The PDK used here is IHP SG13G2 with a modified .lib file: the timing, capacitance and power values were changed, while the .lef, .gds and wire RC files are unchanged. All results below are for the modified .lib, and differ from what the original PDK gives.

==> config.mk <==
export PLATFORM = ihp-sg13g2
export DESIGN_NAME = btb_update_ctrl
export DESIGN_NICKNAME = d
export VERILOG_FILES = /design/src/rtl/btb_update_ctrl.sv
export SDC_FILE = /design/constraint.sdc
export NUM_CORES = 1
export LEC_CHECK = 0
export CAP_MARGIN = 20
export CORE_MARGIN = 17
export CORE_UTILIZATION = 60
export DETAILED_ROUTE_END_ITERATION = 10
export DONT_BUFFER_PORTS = 1
export GPL_TIMING_DRIVEN = 0
export LIB_FILES = /design/modified/sg13g2_stdcell_typ_1p20V_25C.lib
export PLACE_DENSITY = 0.8
export REMOVE_ABC_BUFFERS = 1
export SYNTH_ARGS = -nofsm -noshare
export SYNTH_HDL_FRONTEND = slang
export SYNTH_SLANG_ARGS = --single-unit
==> constraint.sdc <==
create_clock -name clk -period 1.5 [get_ports clk]
set_clock_uncertainty 0.05 [all_clocks]
set_input_delay 0.15 -clock clk [delete_from_list [all_inputs] [get_ports clk]]
set_output_delay 0.15 -clock clk [all_outputs]
set_load 0.05 [all_outputs]
==> src/rtl/btb_update_ctrl.sv <==
`default_nettype none
// ============================================================================
// Module   : btb_update_ctrl
// Purpose  : Queues resolved-branch updates into the BTB write port and runs
//            full-table clear walks that stall fetch-side lookups.
// Revision : 1.0 - initial release
// ============================================================================
module btb_update_ctrl #(
  parameter int N     = 11,
  parameter int DEPTH = 4
) (
  input  logic                     clk,
  input  logic                     rst,
  input  logic                     ex_valid_i,
  output logic                     ex_ready_o,
  input  logic [31:0]              ex_pc_i,
  input  logic [31:0]              ex_target_i,
  input  logic                     ex_taken_i,
  input  logic                     ex_mispred_i,
  input  logic                     flush_req_i,
  output logic                     flush_busy_o,
  output logic                     lookup_stall_o,
  output logic                     upd_valid_o,
  input  logic                     upd_ready_i,
  output logic                     upd_clear_o,
  output logic [N-1:0]             upd_index_o,
  output logic [31:0]              upd_pc_o,
  output logic [31:0]              upd_target_o,
  output logic                     upd_taken_o,
  output logic [$clog2(DEPTH):0]   count_o,
  output logic [15:0]              mispred_cnt_o
);

  localparam int          PW       = $clog2(DEPTH);
  localparam int          CW       = PW + 1;
  localparam logic [0:0]  S_IDLE   = 1'b0;
  localparam logic [0:0]  S_FLUSH  = 1'b1;
  localparam logic [N-1:0] IDX_MAX = '1;

  logic [0:0]    state_q, state_d;
  logic [N-1:0]  idx_q, idx_d;
  logic [PW-1:0] wr_ptr_q, wr_ptr_d;
  logic [PW-1:0] rd_ptr_q, rd_ptr_d;
  logic [CW-1:0] count_q, count_d;
  logic [15:0]   mis_q, mis_d;

  logic [31:0]   pc_mem_q  [DEPTH];
  logic [31:0]   tgt_mem_q [DEPTH];
  logic          tk_mem_q  [DEPTH];

  logic w_idle, w_flush, w_drain, w_push, w_pop;

  assign w_idle  = (state_q == S_IDLE);
  assign w_flush = (state_q == S_FLUSH);
  assign w_drain = w_idle & (count_q != '0);

  // No bypass: a full FIFO refuses a beat even while its head is popping.
  assign ex_ready_o = w_idle & ~flush_req_i & (count_q < CW'(DEPTH));
  assign w_push     = ex_ready_o & ex_valid_i & (ex_mispred_i | ex_taken_i);
  assign w_pop      = w_drain & upd_ready_i;

  assign flush_busy_o   = w_flush;
  assign lookup_stall_o = w_flush | flush_req_i;
  assign upd_valid_o    = w_flush | w_drain;
  assign upd_clear_o    = w_flush;
  assign upd_index_o    = w_flush ? idx_q : '0;
  assign upd_pc_o       = w_drain ? pc_mem_q[rd_ptr_q]  : 32'd0;
  assign upd_target_o   = w_drain ? tgt_mem_q[rd_ptr_q] : 32'd0;
  assign upd_taken_o    = w_drain ? tk_mem_q[rd_ptr_q]  : 1'b0;
  assign count_o        = count_q;
  assign mispred_cnt_o  = mis_q;

  always_comb begin
    state_d  = state_q;
    idx_d    = idx_q;
    wr_ptr_d = wr_ptr_q;
    rd_ptr_d = rd_ptr_q;
    count_d  = count_q;
    mis_d    = mis_q;

    if (state_q == S_FLUSH) begin
      if (flush_req_i) begin
        idx_d = '0;
      end else if (upd_ready_i) begin
        if (idx_q == IDX_MAX) begin
          state_d = S_IDLE;
          idx_d   = '0;
        end else begin
          idx_d = idx_q + N'(1);
        end
      end
    end else begin
      if (w_push) wr_ptr_d = wr_ptr_q + PW'(1);
      if (w_pop)  rd_ptr_d = rd_ptr_q + PW'(1);
      case ({w_push, w_pop})
        2'b10:   count_d = count_q + CW'(1);
        2'b01:   count_d = count_q - CW'(1);
        default: count_d = count_q;
      endcase
      // Entering the walk discards the queue; a pop in this cycle still completes.
      if (flush_req_i) begin
        state_d  = S_FLUSH;
        idx_d    = '0;
        wr_ptr_d = '0;
        rd_ptr_d = '0;
        count_d  = '0;
      end
    end

    if (w_push && ex_mispred_i && (mis_q != 16'hFFFF)) begin
      mis_d = mis_q + 16'd1;
    end
  end

  always_ff @(posedge clk or posedge rst) begin
    if (rst) begin
      state_q  <= S_IDLE;
      idx_q    <= '0;
      wr_ptr_q <= '0;
      rd_ptr_q <= '0;
      count_q  <= '0;
      mis_q    <= '0;
    end else begin
      state_q  <= state_d;
      idx_q    <= idx_d;
      wr_ptr_q <= wr_ptr_d;
      rd_ptr_q <= rd_ptr_d;
      count_q  <= count_d;
      mis_q    <= mis_d;
    end
  end

  always_ff @(posedge clk) begin
    if (w_push) begin
      pc_mem_q[wr_ptr_q]  <= ex_pc_i;
      tgt_mem_q[wr_ptr_q] <= ex_target_i;
      tk_mem_q[wr_ptr_q]  <= ex_taken_i;
    end
  end

endmodule
`default_nettype wire

==> ihp-sg13g2_excerpts/config.mk <==
# Some lines of ihp-sg13g2/config.mk
# A value set with ?= is a default, which the design's own settings replace.
export DONT_USE_CELLS += \
sg13g2_lgcp_1 \
sg13g2_sighold \
sg13g2_slgcp_1 \
sg13g2_dfrbp_2
export IO_PLACER_V ?= Metal2
export IO_PLACER_H ?= Metal3
export MIN_ROUTING_LAYER    ?= Metal2
export MAX_ROUTING_LAYER    ?= Metal5
==> ihp-sg13g2_excerpts/tech.lef <==
# Some lines of ihp-sg13g2/lef/sg13g2_tech.lef
LAYER Metal2
  TYPE ROUTING ;
  DIRECTION VERTICAL ;
  PITCH 0.48 ;
  WIDTH 0.20 ;
END Metal2
LAYER Metal3
  TYPE ROUTING ;
  DIRECTION HORIZONTAL ;
  PITCH 0.42 ;
  WIDTH 0.20 ;
END Metal3
LAYER Metal4
  TYPE ROUTING ;
  DIRECTION VERTICAL ;
  PITCH 0.48 ;
  WIDTH 0.20 ;
END Metal4
LAYER Metal5
  TYPE ROUTING ;
  DIRECTION HORIZONTAL ;
  PITCH 0.42 ;
  WIDTH 0.20 ;
END Metal5
# Some lines of ihp-sg13g2/lef/sg13g2_stdcell.lef
SITE CoreSite
  CLASS CORE ;
  SIZE 0.48 BY 3.78 ;
END CoreSite
==> ihp-sg13g2_excerpts/setRC.tcl <==
# Some lines of ihp-sg13g2/setRC.tcl
# kohm/um and pF/um, for estimates until the routed wires are extracted.
set_layer_rc -layer Metal2 -resistance 2.53519E-03 -capacitance 1.69121E-04
set_layer_rc -layer Metal3 -resistance 1.54329E-03 -capacitance 1.82832E-04
set_layer_rc -layer Metal4 -resistance 6.31424E-04 -capacitance 1.66454E-04
set_layer_rc -layer Metal5 -resistance 6.84051E-04 -capacitance 8.57431E-05
set_wire_rc -signal -resistance 2.07259E-03 -capacitance 1.73072E-04
set_wire_rc -clock -resistance 2.48603E-03 -capacitance 1.44812E-04
==> ihp-sg13g2_excerpts/modified/cells.lib <==
/* Modified .lib (not the original IHP SG13G2 values) */
/* An excerpt, not the whole library; the values are the modified ones that the flow read. It holds,
   for a selection of cell families, the type with the most total area after synthesis of run 1.
   Some cells of the worst setup path after layout of run 1 are included. Some of that path's arcs
   have their delay table, with only the index points near the path's slews and loads. Where several
   tables fit an arc's edges, the slowest sets its delay; tables that set no delay on this path are
   left out. Further tables are examples, with their first few index points only. Other cells,
   attributes and tables are omitted. */
/* /design/modified/sg13g2_stdcell_typ_1p20V_25C.lib (modified) */
library (sg13g2_stdcell_typ_1p20V_25C) {
  delay_model : table_lookup;
  capacitive_load_unit (1,pf);
  leakage_power_unit : "1pW";
  time_unit : "1ns";
  voltage_unit : "1V";
  nom_voltage : 1.2;
  power_lut_template (POWER_7x7ds1) {
    variable_1 : input_transition_time;
    variable_2 : total_output_net_capacitance;
  }
  lu_table_template (TIMING_DELAY_7x7ds1) {
    variable_1 : input_net_transition;
    variable_2 : total_output_net_capacitance;
  }
  power_lut_template (passive_POWER_7x1ds1) {
    variable_1 : input_transition_time;
  }
  cell (sg13g2_a21oi_1) {
    area : 9.072;
    cell_leakage_power : 70.9757;
    pin (Y) {
      direction : "output";
      function : "!((A1*A2)+B1)";
      timing () {
        related_pin : "A1";
        timing_sense : negative_unate;
        timing_type : combinational;
        cell_rise (TIMING_DELAY_7x7ds1) {
          index_1 ("0.0186, 0.0966, 0.174");
          index_2 ("0.001, 0.0234");
          values ( \
            "0.027677, 0.105435", \
            "0.0428622, 0.124586", \
            "0.0511746, 0.140687" \
          );
        }
      }
    }
    pin (A1) {
      direction : "input";
      capacitance : 0.00295364;
    }
    pin (A2) {
      direction : "input";
      capacitance : 0.0029885;
    }
    pin (B1) {
      direction : "input";
      capacitance : 0.00282072;
    }
  }
  cell (sg13g2_and2_1) {
    area : 9.072;
    cell_leakage_power : 81.1899;
    pin (X) {
      direction : "output";
      function : "(A*B)";
      timing () {
        related_pin : "A";
        timing_sense : positive_unate;
        timing_type : combinational;
        cell_rise (TIMING_DELAY_7x7ds1) {
          index_1 ("0.0186, 0.0966, 0.174");
          index_2 ("0.001, 0.0234, 0.039");
          values ( \
            "0.0377896, 0.0769967, 0.101907", \
            "0.0561377, 0.0958996, 0.120767", \
            "0.0681783, 0.108411, 0.133407" \
          );
        }
      }
      internal_power () {
        related_pin : "B";
        rise_power (POWER_7x7ds1) {
          index_1 ("0.0186, 0.0966");
          index_2 ("0.001, 0.0234");
          values ( \
            "0.00977392, 0.0102773", \
            "0.00946556, 0.0099162" \
          );
        }
      }
    }
    pin (A) {
      direction : "input";
      capacitance : 0.0021866;
    }
    pin (B) {
      direction : "input";
      capacitance : 0.00218106;
    }
  }
  cell (sg13g2_buf_1) {
    area : 7.2576;
    cell_leakage_power : 46.3331;
    pin (X) {
      direction : "output";
      function : "A";
    }
    pin (A) {
      direction : "input";
      capacitance : 0.00153911;
    }
  }
  cell (sg13g2_buf_2) {
    area : 9.072;
    pin (X) {
      direction : "output";
      function : "A";
      timing () {
        related_pin : "A";
        timing_sense : positive_unate;
        timing_type : combinational;
        cell_fall (TIMING_DELAY_7x7ds1) {
          index_1 ("0.0186, 0.0966, 0.174, 0.3294");
          index_2 ("0.0468, 0.078, 0.1296");
          values ( \
            "0.0968287, 0.124588, 0.169996", \
            "0.126518, 0.154344, 0.199725", \
            "0.146867, 0.174814, 0.220186", \
            "0.17721, 0.205112, 0.250433" \
          );
        }
      }
    }
    pin (A) {
      direction : "input";
      capacitance : 0.0017811;
    }
  }
  cell (sg13g2_dfrbpq_1) {
    area : 48.9888;
    cell_leakage_power : 255.258;
    pin (Q) {
      direction : "output";
      function : "IQ";
      timing () {
        related_pin : "CLK";
        timing_sense : non_unate;
        timing_type : rising_edge;
        cell_rise (TIMING_DELAY_7x7ds1) {
          index_1 ("0.0186, 0.0966, 0.174");
          index_2 ("0.001, 0.0234");
          values ( \
            "0.106292, 0.150658", \
            "0.13184, 0.176597", \
            "0.149295, 0.19397" \
          );
        }
      }
    }
    pin (CLK) {
      direction : "input";
      capacitance : 0.00271429;
      internal_power () {
        rise_power (passive_POWER_7x1ds1) {
          index_1 ("0.0186, 0.0966");
          values ( \
            "0.0144713, 0.0139653" \
          );
        }
      }
    }
    pin (D) {
      direction : "input";
      capacitance : 0.00139123;
    }
    pin (RESET_B) {
      direction : "input";
      capacitance : 0.00498493;
    }
    ff (IQ,IQN) {
      clear : "RESET_B'";
      clocked_on : "CLK";
      next_state : "D";
    }
  }
  cell (sg13g2_dlygate4sd3_1) {
    area : 16.3296;
    pin (X) {
      direction : "output";
      function : "A";
      timing () {
        related_pin : "A";
        timing_sense : positive_unate;
        timing_type : combinational;
        cell_fall (TIMING_DELAY_7x7ds1) {
          index_1 ("0.0186, 0.0966");
          index_2 ("0.0234, 0.039");
          values ( \
            "0.345271, 0.376456", \
            "0.379337, 0.410113" \
          );
        }
      }
    }
    pin (A) {
      direction : "input";
      capacitance : 0.00102119;
    }
  }
  cell (sg13g2_inv_1) {
    area : 5.4432;
    cell_leakage_power : 44.1022;
    pin (Y) {
      direction : "output";
      function : "!(A)";
    }
    pin (A) {
      direction : "input";
      capacitance : 0.00255203;
    }
  }
  cell (sg13g2_inv_4) {
    area : 10.8864;
    pin (Y) {
      direction : "output";
      function : "!(A)";
      timing () {
        related_pin : "A";
        timing_sense : negative_unate;
        timing_type : combinational;
        cell_fall (TIMING_DELAY_7x7ds1) {
          index_1 ("0.0186, 0.0966");
          index_2 ("0.001, 0.0936");
          values ( \
            "0.0125237, 0.055528", \
            "0.0246248, 0.0906113" \
          );
        }
      }
    }
    pin (A) {
      direction : "input";
      capacitance : 0.00998678;
    }
  }
  cell (sg13g2_mux2_1) {
    area : 18.144;
    cell_leakage_power : 150.267;
    pin (X) {
      direction : "output";
      function : "(!S*A0)+(S*A1)";
      timing () {
        related_pin : "S";
        timing_sense : negative_unate;
        timing_type : combinational;
        when : "(A0 * !A1)";
        cell_rise (TIMING_DELAY_7x7ds1) {
          index_1 ("0.0186, 0.0966");
          index_2 ("0.001, 0.0234, 0.039");
          values ( \
            "0.107473, 0.171868, 0.212493", \
            "0.138443, 0.202934, 0.243573" \
          );
        }
      }
      internal_power () {
        related_pin : "S";
        rise_power (POWER_7x7ds1) {
          index_1 ("0.0186, 0.0966, 0.174");
          index_2 ("0.001, 0.0234, 0.039");
          values ( \
            "0.0131613, 0.0137132, 0.0137531", \
            "0.0130289, 0.0135528, 0.0136374", \
            "0.0129836, 0.0134049, 0.0134942" \
          );
        }
      }
    }
    pin (A0) {
      direction : "input";
      capacitance : 0.00239127;
    }
    pin (A1) {
      direction : "input";
      capacitance : 0.00248076;
    }
    pin (S) {
      direction : "input";
      capacitance : 0.00434327;
    }
  }
  cell (sg13g2_nand2_1) {
    area : 7.2576;
    cell_leakage_power : 59.3093;
    pin (Y) {
      direction : "output";
      function : "!(A*B)";
      timing () {
        related_pin : "A";
        timing_sense : negative_unate;
        timing_type : combinational;
        cell_fall (TIMING_DELAY_7x7ds1) {
          index_1 ("0.0186, 0.0966, 0.174");
          index_2 ("0.001, 0.0234");
          values ( \
            "0.0247224, 0.101796", \
            "0.0434036, 0.135791", \
            "0.0539336, 0.164982" \
          );
        }
      }
    }
    pin (A) {
      direction : "input";
      capacitance : 0.00265506;
    }
    pin (B) {
      direction : "input";
      capacitance : 0.00273987;
    }
  }
  cell (sg13g2_nor2_1) {
    area : 7.2576;
    cell_leakage_power : 32.3402;
    pin (Y) {
      direction : "output";
      function : "!(A+B)";
    }
    pin (A) {
      direction : "input";
      capacitance : 0.00206766;
    }
    pin (B) {
      direction : "input";
      capacitance : 0.00198496;
    }
  }
  cell (sg13g2_nor2_2) {
    area : 10.8864;
    pin (Y) {
      direction : "output";
      function : "!(A+B)";
      timing () {
        related_pin : "B";
        timing_sense : negative_unate;
        timing_type : combinational;
        cell_rise (TIMING_DELAY_7x7ds1) {
          index_1 ("0.0186, 0.0966, 0.174");
          index_2 ("0.001, 0.0234");
          values ( \
            "0.0205002, 0.0655494", \
            "0.034046, 0.0879397", \
            "0.0410164, 0.106665" \
          );
        }
      }
    }
    pin (A) {
      direction : "input";
      capacitance : 0.00394626;
    }
    pin (B) {
      direction : "input";
      capacitance : 0.00381094;
    }
  }
  cell (sg13g2_nor3_2) {
    area : 16.3296;
    pin (Y) {
      direction : "output";
      function : "!(A+B+C)";
      timing () {
        related_pin : "B";
        timing_sense : negative_unate;
        timing_type : combinational;
        cell_rise (TIMING_DELAY_7x7ds1) {
          index_1 ("0.0186, 0.0966");
          index_2 ("0.001, 0.0468");
          values ( \
            "0.0427004, 0.177801", \
            "0.0589008, 0.197002" \
          );
        }
      }
    }
    pin (A) {
      direction : "input";
      capacitance : 0.00391659;
    }
    pin (B) {
      direction : "input";
      capacitance : 0.00391122;
    }
    pin (C) {
      direction : "input";
      capacitance : 0.00378886;
    }
  }
  cell (sg13g2_o21ai_1) {
    area : 9.072;
    cell_leakage_power : 69.652;
    pin (Y) {
      direction : "output";
      function : "!((A1+A2)*B1)";
      timing () {
        related_pin : "A1";
        timing_sense : negative_unate;
        timing_type : combinational;
        cell_rise (TIMING_DELAY_7x7ds1) {
          index_1 ("0.0186, 0.0966, 0.174");
          index_2 ("0.001, 0.0234, 0.039");
          values ( \
            "0.0528048, 0.176665, 0.261477", \
            "0.0753252, 0.202265, 0.287301", \
            "0.0899684, 0.224174, 0.309521" \
          );
        }
      }
    }
    pin (A1) {
      direction : "input";
      capacitance : 0.00232637;
    }
    pin (A2) {
      direction : "input";
      capacitance : 0.00230501;
    }
    pin (B1) {
      direction : "input";
      capacitance : 0.00221464;
    }
  }
  cell (sg13g2_or3_1) {
    area : 12.7008;
    cell_leakage_power : 62.1807;
    pin (X) {
      direction : "output";
      function : "(A+B+C)";
      timing () {
        related_pin : "A";
        timing_sense : positive_unate;
        timing_type : combinational;
        cell_rise (TIMING_DELAY_7x7ds1) {
          index_1 ("0.0186, 0.0966, 0.174");
          index_2 ("0.001, 0.0234");
          values ( \
            "0.040025, 0.0819621", \
            "0.065374, 0.107556", \
            "0.0826082, 0.125467" \
          );
        }
      }
    }
    pin (A) {
      direction : "input";
      capacitance : 0.00210133;
    }
    pin (B) {
      direction : "input";
      capacitance : 0.00204738;
    }
    pin (C) {
      direction : "input";
      capacitance : 0.00194649;
    }
  }
  cell (sg13g2_tiehi) {
    area : 7.2576;
    cell_leakage_power : 42.9689;
    pin (L_HI) {
      direction : "output";
      function : "1";
    }
  }
  cell (sg13g2_xnor2_1) {
    area : 14.5152;
    cell_leakage_power : 109.07;
    pin (Y) {
      direction : "output";
      function : "!(A^B)";
      timing () {
        related_pin : "A";
        timing_sense : non_unate;
        timing_type : combinational;
        cell_rise (TIMING_DELAY_7x7ds1) {
          index_1 ("0.0186, 0.0966, 0.174");
          index_2 ("0.001, 0.0234");
          values ( \
            "0.0538521, 0.184551", \
            "0.0811184, 0.216397", \
            "0.0980567, 0.243903" \
          );
        }
      }
    }
    pin (A) {
      direction : "input";
      capacitance : 0.004385;
    }
    pin (B) {
      direction : "input";
      capacitance : 0.00396888;
    }
  }
}
The following results are with the modified .lib, not the original.
### Cells and area after synthesis of run 1, for the excerpt's cell types

Instances and area
* dfrbpq_1: count 295, area 14451.7 µm²
* mux2_1: count 265, area 4808.2 µm²
* and2_1: count 75, area 680.4 µm²
* buf_1: count 46, area 333.8 µm²
* nor2_1: count 30, area 217.7 µm²
* xnor2_1: count 12, area 174.2 µm²
* nand2_1: count 21, area 152.4 µm²
* a21oi_1: count 14, area 127.0 µm²
* o21ai_1: count 10, area 90.7 µm²
* buf_2: count 8, area 72.6 µm²
* inv_1: count 10, area 54.4 µm²
* or3_1: count 4, area 50.8 µm²
* nor3_2: count 3, area 49.0 µm²
* nor2_2: count 2, area 21.8 µm²
* inv_4: count 1, area 10.9 µm²
* tiehi: count 1, area 7.3 µm²
* types not in the excerpt (19): count 145, area 3770.2 µm²
* total: count 942, area 25073.1 µm²

### Cell delays on the worst setup path of the routed design of run 1

With extracted wires. A load is pins plus wire; the timer also models wire resistance, so a delay can differ from the table's value at that load.

* kind: input to register
* input arrival: 0.1500 ns

Arcs
* dlygate4sd3_1: pins A to X, transitions fall to fall, input wire delay 0.0011 ns, slew at the input 0.0022 ns, output load 0.0321 pF, cell delay 0.3552 ns, arrival at the output 0.5063 ns
* nor2_2: pins B to Y, transitions fall to rise, input wire delay 0.0005 ns, slew at the input 0.0970 ns, output load 0.0203 pF, cell delay 0.0805 ns, arrival at the output 0.5874 ns
* inv_4: pins A to Y, transitions rise to fall, input wire delay 0.0002 ns, slew at the input 0.0714 ns, output load 0.0140 pF, cell delay 0.0289 ns, arrival at the output 0.6164 ns
* buf_4: pins A to X, transitions fall to fall, input wire delay 0.0002 ns, slew at the input 0.0192 ns, output load 0.0868 pF, cell delay 0.0947 ns, arrival at the output 0.7113 ns
* nor3_2: pins B to Y, transitions fall to rise, input wire delay 0.0004 ns, slew at the input 0.0643 ns, output load 0.0145 pF, cell delay 0.0924 ns, arrival at the output 0.8041 ns
* nand2_1: pins A to Y, transitions rise to fall, input wire delay 0.0001 ns, slew at the input 0.0820 ns, output load 0.0154 pF, cell delay 0.0971 ns, arrival at the output 0.9013 ns
* buf_1: pins A to X, transitions fall to fall, input wire delay 0.0002 ns, slew at the input 0.0860 ns, output load 0.0548 pF, cell delay 0.1633 ns, arrival at the output 1.0648 ns
* buf_2: pins A to X, transitions fall to fall, input wire delay 0.0010 ns, slew at the input 0.1373 ns, output load 0.0611 pF, cell delay 0.1493 ns, arrival at the output 1.2150 ns
* buf_2: pins A to X, transitions fall to fall, input wire delay 0.0003 ns, slew at the input 0.0816 ns, output load 0.0689 pF, cell delay 0.1394 ns, arrival at the output 1.3547 ns
* mux2_1: pins S to X, transitions fall to rise, input wire delay 0.0020 ns, slew at the input 0.0899 ns, output load 0.0041 pF, cell delay 0.1448 ns, arrival at the output 1.5016 ns

* arrival: 1.5016 ns
* required time: 1.5721 ns
* slack: 0.0705 ns

The following results are with the modified .lib, not the original.
==> results.sh, run 1 <==
export IMPL_setup_worst_path_class="input pin to flop"
export IMPL_cts_tree="built"
export IMPL_clockRootBuffer="buf_8"
export IMPL_fill_cells=1525
export IMPL_htreeDepth=3
export IMPL_arrival_ns=1.50
export IMPL_final_cell_mix="dfrbpq_1, mux2_1, tiehi"
export IMPL_rows=53
export IMPL_worstPathMaxFanout=16
export IMPL_drtPass1Iterations=4
export IMPL_p_int_w=0.0209
export IMPL_timing_final_crit_share_pct=95.3
export IMPL_dpl_worst_slack_ns=-0.434
export IMPL_cpMostUsedCell="buf_2"
export IMPL_core_um2=40900
export IMPL_ys_seq_area_share_pct=57.6
export IMPL_cts_buffers=46
export IMPL_maxSlewViolCount=0
export IMPL_areaGrowthSynthToFinish_pct=20.1
export IMPL_clk_pin_slew_ns=0.02
export IMPL_cpLargestDelayFamily="buffers and inverters"
export IMPL_drtIter0Drc=321
export IMPL_regArea_um2=14500
export IMPL_yosysWarnings=1
export IMPL_overflow=0
export IMPL_drive_gt1_share_pct=7.58
export IMPL_drtAntennaViolNets=0
export IMPL_die_y_um=238
export IMPL_power_frac_seq_pct=61.5
export IMPL_antenna_found_initial=0
export IMPL_critPathLaunchType="input pin"
export IMPL_grt_pass1_vias=8957
export IMPL_syn_instance_count=942
export IMPL_num_vias=8069
export IMPL_io_pins=171
export IMPL_multi_input_area_um2=9390
export IMPL_antenna_cells=0
export IMPL_layout_commonest_cell="dfrbpq_1"
export IMPL_grt_max_degree=17
export IMPL_worst_slew_pin_slew_ns=0.372
export IMPL_final_area_um2=30100
export IMPL_grt_pass1_wl_um=68000
export IMPL_track_usage_pct=10.3
export IMPL_end_kind="flop"
export IMPL_place_gp_congestion=0.552
export IMPL_ys_seq_elements=295
export IMPL_rsz0062_at_grt="no"
export IMPL_routedWlPerCell_um=33.3
export IMPL_post_route_drc_count=0
export IMPL_synthFlopType="dfrbpq_1"
export IMPL_drt_total_wl_um=44900
export IMPL_status="finished, final reports clean"
export IMPL_tap_cell_count=0
export IMPL_viasPerCell=5.99
export IMPL_holdCritPathClass="input pin to flop"
export IMPL_port_buffers=0
export IMPL_crit_buf_inv=6
export IMPL_dpl_hpwl_um=32000
export IMPL_p_switching_w=0.00242
export IMPL_switching_share_pct=10.4
export IMPL_pwr_density_cell_nw_per_um2=776
export IMPL_fanout_violations=0
export IMPL_required_ns=1.57
export IMPL_fmax_mhz=700
export IMPL_max_slew_margin_pct=85.2
export IMPL_p_comb_share_pct=4.9
export IMPL_fin_crit_ns=1.43
export IMPL_crit_chain="dlygate4sd3_1, nor2_2, inv_4, buf_4, nor3_2, nand2_1, buf_1, buf_2, buf_2, mux2_1"
export IMPL_max_clock_path_buffers=3
export IMPL_fin_total_pwr_w=0.0233
export IMPL_clkPwrFrac_pct=33.6
export IMPL_setup_viol=0
export IMPL_cts_sinks=295
export IMPL_post_route_util_pct=73.7
export IMPL_hold_violations=0
export IMPL_finalSetupTns_ns=0
export IMPL_setup_slack_ns=0.0705
export IMPL_drv_cap=0
export IMPL_place_area_um2=26400
export IMPL_max_stage_delay_ns=0.36
export IMPL_nNetsFinal=1415
export IMPL_avgSynthCellArea_um2=26.6
export IMPL_p_leak_nw=593
export IMPL_start_util_pct=61.3
export IMPL_synth_cell_types=35
export IMPL_cp_slowest_cell="dlygate4sd3_1"
export IMPL_die_w_um=238
export IMPL_synth_area_um2=25100
export IMPL_clock_latency_ns=0.21
export IMPL_vdd_ir_drop_max_mv=12.9
export IMPL_die_area_um2=56800
## Yosys cell counts (4+ instances only)
master / number / share of area [%]
xnor2_1: 12 / 0.69
nand3_1: 9 / 0.33
buf_8: 13 / 1.2
buf_2: 8 / 0.29
nand2b_1: 5 / 0.18
dfrbpq_1: 295 / 58
nor2_1: 30 / 0.87
inv_1: 10 / 0.22
buf_16: 6 / 1.1
buf_4: 12 / 0.69
or3_1: 4 / 0.20
buf_1: 46 / 1.3
nand2_1: 21 / 0.61
a21oi_1: 14 / 0.51
mux4_1: 65 / 9.9
nand4_1: 7 / 0.30
nor3_1: 6 / 0.22
and2_1: 75 / 2.7
o21ai_1: 10 / 0.36
xor2_1: 4 / 0.23
mux2_1: 265 / 19
## cell type report
cell class                 instances  share of cell area (%)
sequential                       295                    48.0
multi-input combinational        550                    31.2
timing repair buffer             180                    7.51
clock buffer                      50                    6.78
tie                              260                    6.27
inverter                          11                   0.217
## routing by layer
| metal | GRT usage (%) | up-vias | wire [µm] |
|---|---|---|---|
| Metal5 | 0 | - | 0 |
| Metal4 | 0 | 0 | 350 |
| Metal3 | 17.2 | 66 | 20900 |
| Metal2 | 24.8 | 3776 | 23700 |
| Metal1 | - | 4227 | - |
## logic make-up after synthesis
logic type / Yosys count / share of synthesized area [%]
XOR/XNOR: 16 / 0.926
buffers and inverters: 96 / 4.88
AO/OA/AOI/OAI: 29 / 1.12
flip-flops: 295 / 57.6
other: 1 / 0.0289
AND/OR/NAND/NOR: 175 / 6.35
multiplexers: 330 / 29.1
## timing repair
item,CTS,global route
setup buffers,1,0
hold buffers,79,10
endpoints found under the hold margin,260,12
gates cloned,0,0
pin swaps,1,0
resized for setup,31,25
endpoints found under the setup margin,183,153
## power by group through the flow
stage / Sequential, W / Combinational (W) / Clock (W)
finish: 0.0144 / 0.00114 / 0.00784
global placement: 0.0145 / 0.000936 / 0
floorplan: 0.0145 / 0.000842 / 0
CTS: 0.0144 / 0.00110 / 0.00786
detailed placement: 0.0144 / 0.000904 / 0
global route: 0.0144 / 0.00120 / 0.00816
## stage by stage
stage / instances / hold slack (ns)
after floorplan: 1116 / 0.129
after CTS: 1336 / 0.0000101
after global routing: 1346 / 0.00108
after global placement: 1116 / 0.139
final: 1346 / 0.0201
after detailed placement: 1206 / 0.141
## final timing paths
check,slack (ns),cells after the start,endpoint,startpoint
min,0.02,3,wr_ptr_q[1]$_DFFE_PP0P_,flush_req_i
min reg2reg,0.14,2,tk_mem_q[0]$_DFFE_PP_,tk_mem_q[0]$_DFFE_PP_
max,0.07,10,tgt_mem_q[0][20]$_DFFE_PP_,flush_req_i
min in group asynchronous,0.10,2,mispred_cnt_o[15]$_DFFE_PP0P_,rst
max in group asynchronous,0.89,4,mispred_cnt_o[4]$_DFFE_PP0P_,rst
max reg2reg,0.08,11,tgt_mem_q[0][20]$_DFFE_PP_,flush_busy_o$_DFF_PP0_
## flip-flops by register name, indices dropped and copies added, names as in the netlist
signal and flops:
idx_q 11, rd_ptr_q 2, wr_ptr_q 2, count_o 3
mispred_cnt_o 16, tk_mem_q 4, pc_mem_q 128, tgt_mem_q 128
flush_busy_o 1
## tightest hold or removal path, cell delays in order
cell,delay [ns]
a21oi_1,0.01
o21ai_1,0.06
o21ai_1,0.03
No activity file was read; power rests on OpenSTA's default activity.
==> run 2: changes to the inputs <==
--- a/config.mk
+++ b/config.mk
@@ -6,13 +6,12 @@
 export NUM_CORES = 1
 export LEC_CHECK = 0
 export CAP_MARGIN = 20
-export CORE_MARGIN = 17
-export CORE_UTILIZATION = 60
+export CORE_UTILIZATION = 56
 export DETAILED_ROUTE_END_ITERATION = 10
 export DONT_BUFFER_PORTS = 1
 export GPL_TIMING_DRIVEN = 0
 export LIB_FILES = /design/modified/sg13g2_stdcell_typ_1p20V_25C.lib
-export PLACE_DENSITY = 0.8
+export PLACE_DENSITY = 0.78
 export REMOVE_ABC_BUFFERS = 1
 export SYNTH_ARGS = -nofsm -noshare
 export SYNTH_HDL_FRONTEND = slang
==> constraint.sdc (replaced) <==
create_clock -name clk -period 1.29 [get_ports clk]
set_clock_uncertainty 0.05 [all_clocks]
set_input_delay 0.129 -clock clk [delete_from_list [all_inputs] [get_ports clk]]
set_output_delay 0.129 -clock clk [all_outputs]
set_load 0.05 [all_outputs]
The following results are with the modified .lib, not the original.
==> run 2 against run 1 <==
Global-route usage fell by 0.63 points. Combinational power rose by 16%. Critical endpoint is now pc_mem_q[0][20]$_DFFE_PP_. Largest power group unchanged. Utilization fell by 4.1 points. Clock-buffer cell count did not move. Sequential power rose by 16%. Final cell count rose by 0.89%. Worst setup slack got worse by 0.021 ns. Via count rose by 0.19%. First-iteration DRC count rose by 5.6%. Sequential share of layout area fell by 0.67 points.
==> results.sh, run 2 (same netlist as run 1, synthesis figures left out) <==
export IMPL_status="finished, final reports clean"
export IMPL_antenna_found_initial=0
export IMPL_antenna_cells=0
export IMPL_multi_input_area_um2=9430
export IMPL_worst_slew_pin_slew_ns=0.336
export IMPL_core_um2=43900
export IMPL_drt_total_wl_um=44700
export IMPL_fin_crit_ns=1.24
export IMPL_tap_cell_count=0
export IMPL_worstReg2RegEnd="pc_mem_q[0][20]$_DFFE_PP_"
export IMPL_htreeDepth=3
export IMPL_max_slew_margin_pct=86.6
export IMPL_arrival_ns=1.32
export IMPL_vdd_ir_drop_max_mv=24.2
export IMPL_fill_cells=1748
export IMPL_drtAntennaViolNets=0
export IMPL_layout_commonest_cell="dfrbpq_1"
export IMPL_post_route_drc_count=0
export IMPL_die_area_um2=60800
export IMPL_worstSetupPathDepth=13
export IMPL_num_vias=8084
export IMPL_crit_buf_inv=9
export IMPL_critPathLaunchType="flop"
export IMPL_nNetsFinal=1427
export IMPL_io_pins=171
export IMPL_max_clock_path_buffers=3
export IMPL_track_usage_pct=9.67
export IMPL_die_y_um=247
export IMPL_maxSlewViolCount=0
export IMPL_cts_tree="built"
export IMPL_die_w_um=247
export IMPL_overflow=0
export IMPL_drv_cap=0
export IMPL_clock_latency_ns=0.21
export IMPL_finalSetupTns_ns=0
export IMPL_routedWlPerCell_um=32.9
export IMPL_viasPerCell=5.95
export IMPL_r2r_start="flush_busy_o$_DFF_PP0_"
export IMPL_grt_pass1_vias=9074
export IMPL_worstPathMaxFanout=8
export IMPL_cpLargestDelayFamily="buffers and inverters"
export IMPL_setup_worst_path_end="pc_mem_q[0][20]$_DFFE_PP_"
export IMPL_cp_slowest_cell="mux2_1"
export IMPL_start_util_pct=57.1
export IMPL_cts_buffers=46
export IMPL_max_stage_delay_ns=0.12
export IMPL_place_gp_congestion=0.529
export IMPL_grt_pass1_wl_um=68200
export IMPL_pwr_density_cell_nw_per_um2=889
export IMPL_end_kind="flop"
export IMPL_crit_start="flush_busy_o$_DFF_PP0_"
export IMPL_setup_viol=0
export IMPL_clockRootBuffer="buf_8"
export IMPL_setup_worst_path_class="flop to flop"
export IMPL_port_buffers=0
export IMPL_rows=55
export IMPL_p_leak_nw=716
export IMPL_hold_start="ex_valid_i"
export IMPL_fmax_mhz=806
export IMPL_holdCritPathClass="input pin to flop"
export IMPL_place_area_um2=26400
export IMPL_crit_chain="buf_2, buf_4, nor2_2, inv_4, buf_8, nor3_2, buf_2, nand2_2, buf_2, buf_8, buf_4, buf_8, mux2_1"
export IMPL_timing_final_crit_share_pct=96.2
export IMPL_areaGrowthSynthToFinish_pct=21.8
export IMPL_hold_violations=0
export IMPL_final_area_um2=30500
export IMPL_final_cell_mix="dfrbpq_1, mux2_1, tiehi"
export IMPL_drive_gt1_share_pct=11.0
export IMPL_r2r_cells=13
export IMPL_fanout_violations=0
export IMPL_ff2ff_setup_slack_ns=0.05
export IMPL_clk_pin_slew_ns=0.02
export IMPL_cts_sinks=295
export IMPL_dpl_hpwl_um=32000
export IMPL_drtIter0Drc=339
export IMPL_drtPass1Iterations=4
export IMPL_required_ns=1.37
export IMPL_grt_max_degree=21
export IMPL_regArea_um2=14500
[run 2: final cells by class]
class | instances | area share (%)
Clock buffer | 50 | 6.69
Tie cell | 260 | 6.18
Inverter | 11 | 0.214
Sequential cell | 295 | 47.4
Multi-Input combinational cell | 550 | 30.9
Timing Repair Buffer | 192 | 8.67
[run 2: routing by layer]
| metal | GRT usage (%) | up-vias | routed length, µm |
|---|---|---|---|
| Metal4 | 0.0500 | 0 | 637 |
| Metal3 | 16.1 | 71 | 20500 |
| Metal2 | 23.2 | 3756 | 23600 |
| Metal1 | - | 4257 | - |
| Metal5 | 0 | - | 0 |
[run 2: repair_timing]
item	4_1_cts	5_1_grt
endpoints found under the hold margin	278	1
hold buffers	87	1
setup endpoints to repair	323	262
resized for setup	90	49
pin swaps	4	3
setup buffers	7	9
[run 2: worst min path at each step]
stage | end | cells after the start
2_1_floorplan | idx_q[0]$_DFFE_PP0P_ | 1
3_3_place_gp | idx_q[10]$_DFFE_PP0P_ | 1
3_5_place_dp | idx_q[10]$_DFFE_PP0P_ | 1
4_1_cts | mispred_cnt_o[4]$_DFFE_PP0P_ | 4
5_1_grt | mispred_cnt_o[4]$_DFFE_PP0P_ | 4
6_report | mispred_cnt_o[4]$_DFFE_PP0P_ | 4
[run 2: tightest hold or removal path, stage by stage]
cell and delay (ns):
nand3b_1 0.04, nor3_2 0.04, nor2_1 0.04, a21oi_1 0.02
[run 2: metrics by stage]
stage	power [W]	utilization (%)	hold slack [ns]	instances	setup slack, ns
5_1_grt	0.0276	69.5	0.0101	1358	-0.0280
2_1_floorplan	0.0178	-	0.116	1116	-1.23
3_3_place_gp	0.0180	58.7	0.121	1116	-2.66
4_1_cts	0.0272	68.9	0.00671	1348	-0.000743
3_5_place_dp	0.0179	60.2	0.120	1206	-0.647
6_report	0.0272	69.5	0.0307	1358	0.0491
[run 2: report_power, final]
part           internal, W  switching (W)
Sequential          0.0166      0.0000888
Combinational     0.000956       0.000365
Clock              0.00676        0.00237
==> run 3: changes to the inputs <==
--- a/config.mk
+++ b/config.mk
@@ -6,12 +6,14 @@
 export NUM_CORES = 1
 export LEC_CHECK = 0
 export CAP_MARGIN = 20
-export CORE_UTILIZATION = 56
+export CELL_PAD_IN_SITES_DETAIL_PLACEMENT = 0
+export CELL_PAD_IN_SITES_GLOBAL_PLACEMENT = 1
+export CORE_UTILIZATION = 48
 export DETAILED_ROUTE_END_ITERATION = 10
 export DONT_BUFFER_PORTS = 1
 export GPL_TIMING_DRIVEN = 0
 export LIB_FILES = /design/modified/sg13g2_stdcell_typ_1p20V_25C.lib
-export PLACE_DENSITY = 0.78
+export PLACE_DENSITY_LB_ADDON = 0.1
 export REMOVE_ABC_BUFFERS = 1
 export SYNTH_ARGS = -nofsm -noshare
 export SYNTH_HDL_FRONTEND = slang
The following results are with the modified .lib, not the original.
==> run 3 against run 2 <==
Register-to-register slack gained 0.02 ns. Power hardly changed. Via count shrank 1.6%. Sequential power about the same. Critical path type unchanged. Critical endpoint is now count_o[0]$_DFFE_PP0P_. Highest routed layer unchanged.
==> results.sh, run 3 (same netlist as run 1, synthesis figures left out) <==
export IMPL_maxSlewViolCount=0
export IMPL_grt_pass1_vias=8940
export IMPL_nNetsFinal=1434
export IMPL_critPathLaunchType="flop"
export IMPL_layout_commonest_cell="dfrbpq_1"
export IMPL_fin_cells=1365
export IMPL_antenna_cells=0
export IMPL_tap_cell_count=0
export IMPL_setup_viol=0
export IMPL_hold_depth=2
export IMPL_arrival_ns=1.30
export IMPL_max_clock_path_buffers=3
export IMPL_worst_slew_pin_slew_ns=0.410
export IMPL_ff2ff_setup_slack_ns=0.07
export IMPL_setup_worst_path_class="flop to flop"
export IMPL_p_leak_nw=1050
export IMPL_routedWlPerCell_um=32.6
export IMPL_final_cell_mix="dfrbpq_1, mux2_1, tiehi"
export IMPL_io_pins=171
export IMPL_fmax_mhz=822
export IMPL_viasPerCell=5.82
export IMPL_clockRootBuffer="buf_8"
export IMPL_grt_pass1_wl_um=67100
export IMPL_track_usage_pct=8.37
export IMPL_cts_sinks=295
export IMPL_areaGrowthSynthToFinish_pct=21.9
export IMPL_grt_max_degree=19
export IMPL_place_inst=1207
export IMPL_wl_metal3_um=21700
export IMPL_clock_latency_ns=0.21
export IMPL_timing_final_crit_share_pct=94.3
export IMPL_post_route_drc_count=0
export IMPL_pwr_density_cell_nw_per_um2=888
export IMPL_wl_metal2_um=22600
export IMPL_worstReg2RegEnd="count_o[0]$_DFFE_PP0P_"
export IMPL_port_buffers=0
export IMPL_drtPass1Iterations=4
export IMPL_holdPathEnd="wr_ptr_q[0]$_DFFE_PP0P_"
export IMPL_start_util_pct=48.5
export IMPL_antenna_found_initial=0
export IMPL_max_slew_margin_pct=83.7
export IMPL_fanout_violations=0
export IMPL_r2r_cells=18
export IMPL_overflow=0
export IMPL_drt_total_wl_um=44500
export IMPL_holdCritPathClass="input pin to flop"
export IMPL_num_vias=7951
export IMPL_worstPathMaxFanout=8
export IMPL_cts_tree="built"
export IMPL_status="finished, final reports clean"
export IMPL_cts_buffers=46
export IMPL_vdd_ir_drop_max_mv=8.31
export IMPL_rsz0062_at_grt="yes"
export IMPL_drtAntennaViolNets=0
export IMPL_clk_pin_slew_ns=0.02
export IMPL_fill_cells=2495
export IMPL_die_w_um=264
export IMPL_drv_cap=0
export IMPL_wl_metal4_um=141
export IMPL_place_gp_congestion=0.518
export IMPL_die_y_um=264
export IMPL_hold_start="flush_req_i"
export IMPL_die_area_um2=69500
export IMPL_end_kind="flop"
export IMPL_hold_violations=0
export IMPL_dpl_hpwl_um=31800
export IMPL_required_ns=1.37
export IMPL_rows=60
export IMPL_r2r_start="flush_busy_o$_DFF_PP0_"
export IMPL_drtIter0Drc=237
export IMPL_drive_gt1_share_pct=10.9
export IMPL_htreeDepth=3
export IMPL_fin_crit_ns=1.22
export IMPL_core_um2=51700
export IMPL_finalSetupTns_ns=0
==> run 3: cell count changes in the layout (fill, tap and decap cells not counted), sizes merged <==
| cell | delta |
|---|---|
| buf | +11 |
| dlygate4sd3 | -4 |
==> run 3: worst max-delay path, stage by stage, from the launching register on <==
cell and delay (ns):
dfrbpq_1 0.11, buf_8 0.06, buf_8 0.06, nor2_2 0.05
inv_4 0.02, buf_8 0.07, nor3_2 0.08, buf_1 0.07
buf_1 0.05, buf_1 0.04, buf_1 0.04, buf_1 0.04
buf_1 0.05, buf_1 0.04, buf_1 0.04, buf_1 0.05
xnor2_1 0.06, nor4_1 0.07, nand2b_1 0.07
==> run 3: repair_timing <==
item,4_1_cts,5_1_grt
hold buffers,83,1
setup endpoints to repair,332,103
gates resized for setup,117,27
setup buffers,22,7
endpoints found under the hold margin,278,1
pin swaps,5,4
==> run 3: cell type report <==
type | count | area [µm²] | area share, %
clock buffer | 50 | 2040 | 6.68
inverter | 11 | 65.3 | 0.214
multi-input combinational | 550 | 9430 | 30.9
sequential | 295 | 14500 | 47.3
tie | 260 | 1890 | 6.17
timing repair buffer | 199 | 2680 | 8.77
==> run 3: worst max path at each step <==
| stage | from | endpoint | slack [ns] | cells after the start |
|---|---|---|---|---|
| floorplan | flush_busy_o$_DFF_PP0_ | pc_mem_q[3][0]$_DFFE_PP_ | -1.23 | 5 |
| global placement | flush_busy_o$_DFF_PP0_ | pc_mem_q[3][15]$_DFFE_PP_ | -2.94 | 5 |
| detailed placement | flush_busy_o$_DFF_PP0_ | pc_mem_q[1][16]$_DFFE_PP_ | -0.57 | 12 |
| CTS | rd_ptr_q[1]$_DFFE_PP0P_ | upd_pc_o[11] | 0.0002 | 6 |
| global route | flush_busy_o$_DFF_PP0_ | count_o[0]$_DFFE_PP0P_ | -0.02 | 18 |
| finish | flush_busy_o$_DFF_PP0_ | count_o[0]$_DFFE_PP0P_ | 0.07 | 18 |
==> run 3: per-stage QoR <==
stage	hold slack (ns)	instance area, µm²	setup WS [ns]	util [%]	total power [W]
6_report	0.0242	30600	0.0731	59.1	0.0272
5_1_grt	0.0132	30600	-0.0166	59.1	0.0277
4_1_cts	0.000950	30400	0.000180	58.8	0.0272
3_5_place_dp	0.124	26500	-0.573	51.2	0.0179
3_3_place_gp	0.122	25800	-2.94	49.9	0.0180
2_1_floorplan	0.116	25800	-1.23	-	0.0178
==> run 3: metal layers <==
layer	share of wire (%)	global-route usage (%)	vias to the layer above
Metal5	0	0	-
Metal4	0.32	0	0
Metal3	49	15.0	29
Metal2	51	18.8	3657
Metal1	-	-	4265
==> run 3: where the power goes <==
part	switching [W]	internal, W	total (W)
registers	0.0000886	0.0166	0.0167
clock network	0.00238	0.00676	0.00915
logic	0.000355	0.000946	0.00130
total	0.00283	0.0243	0.0272
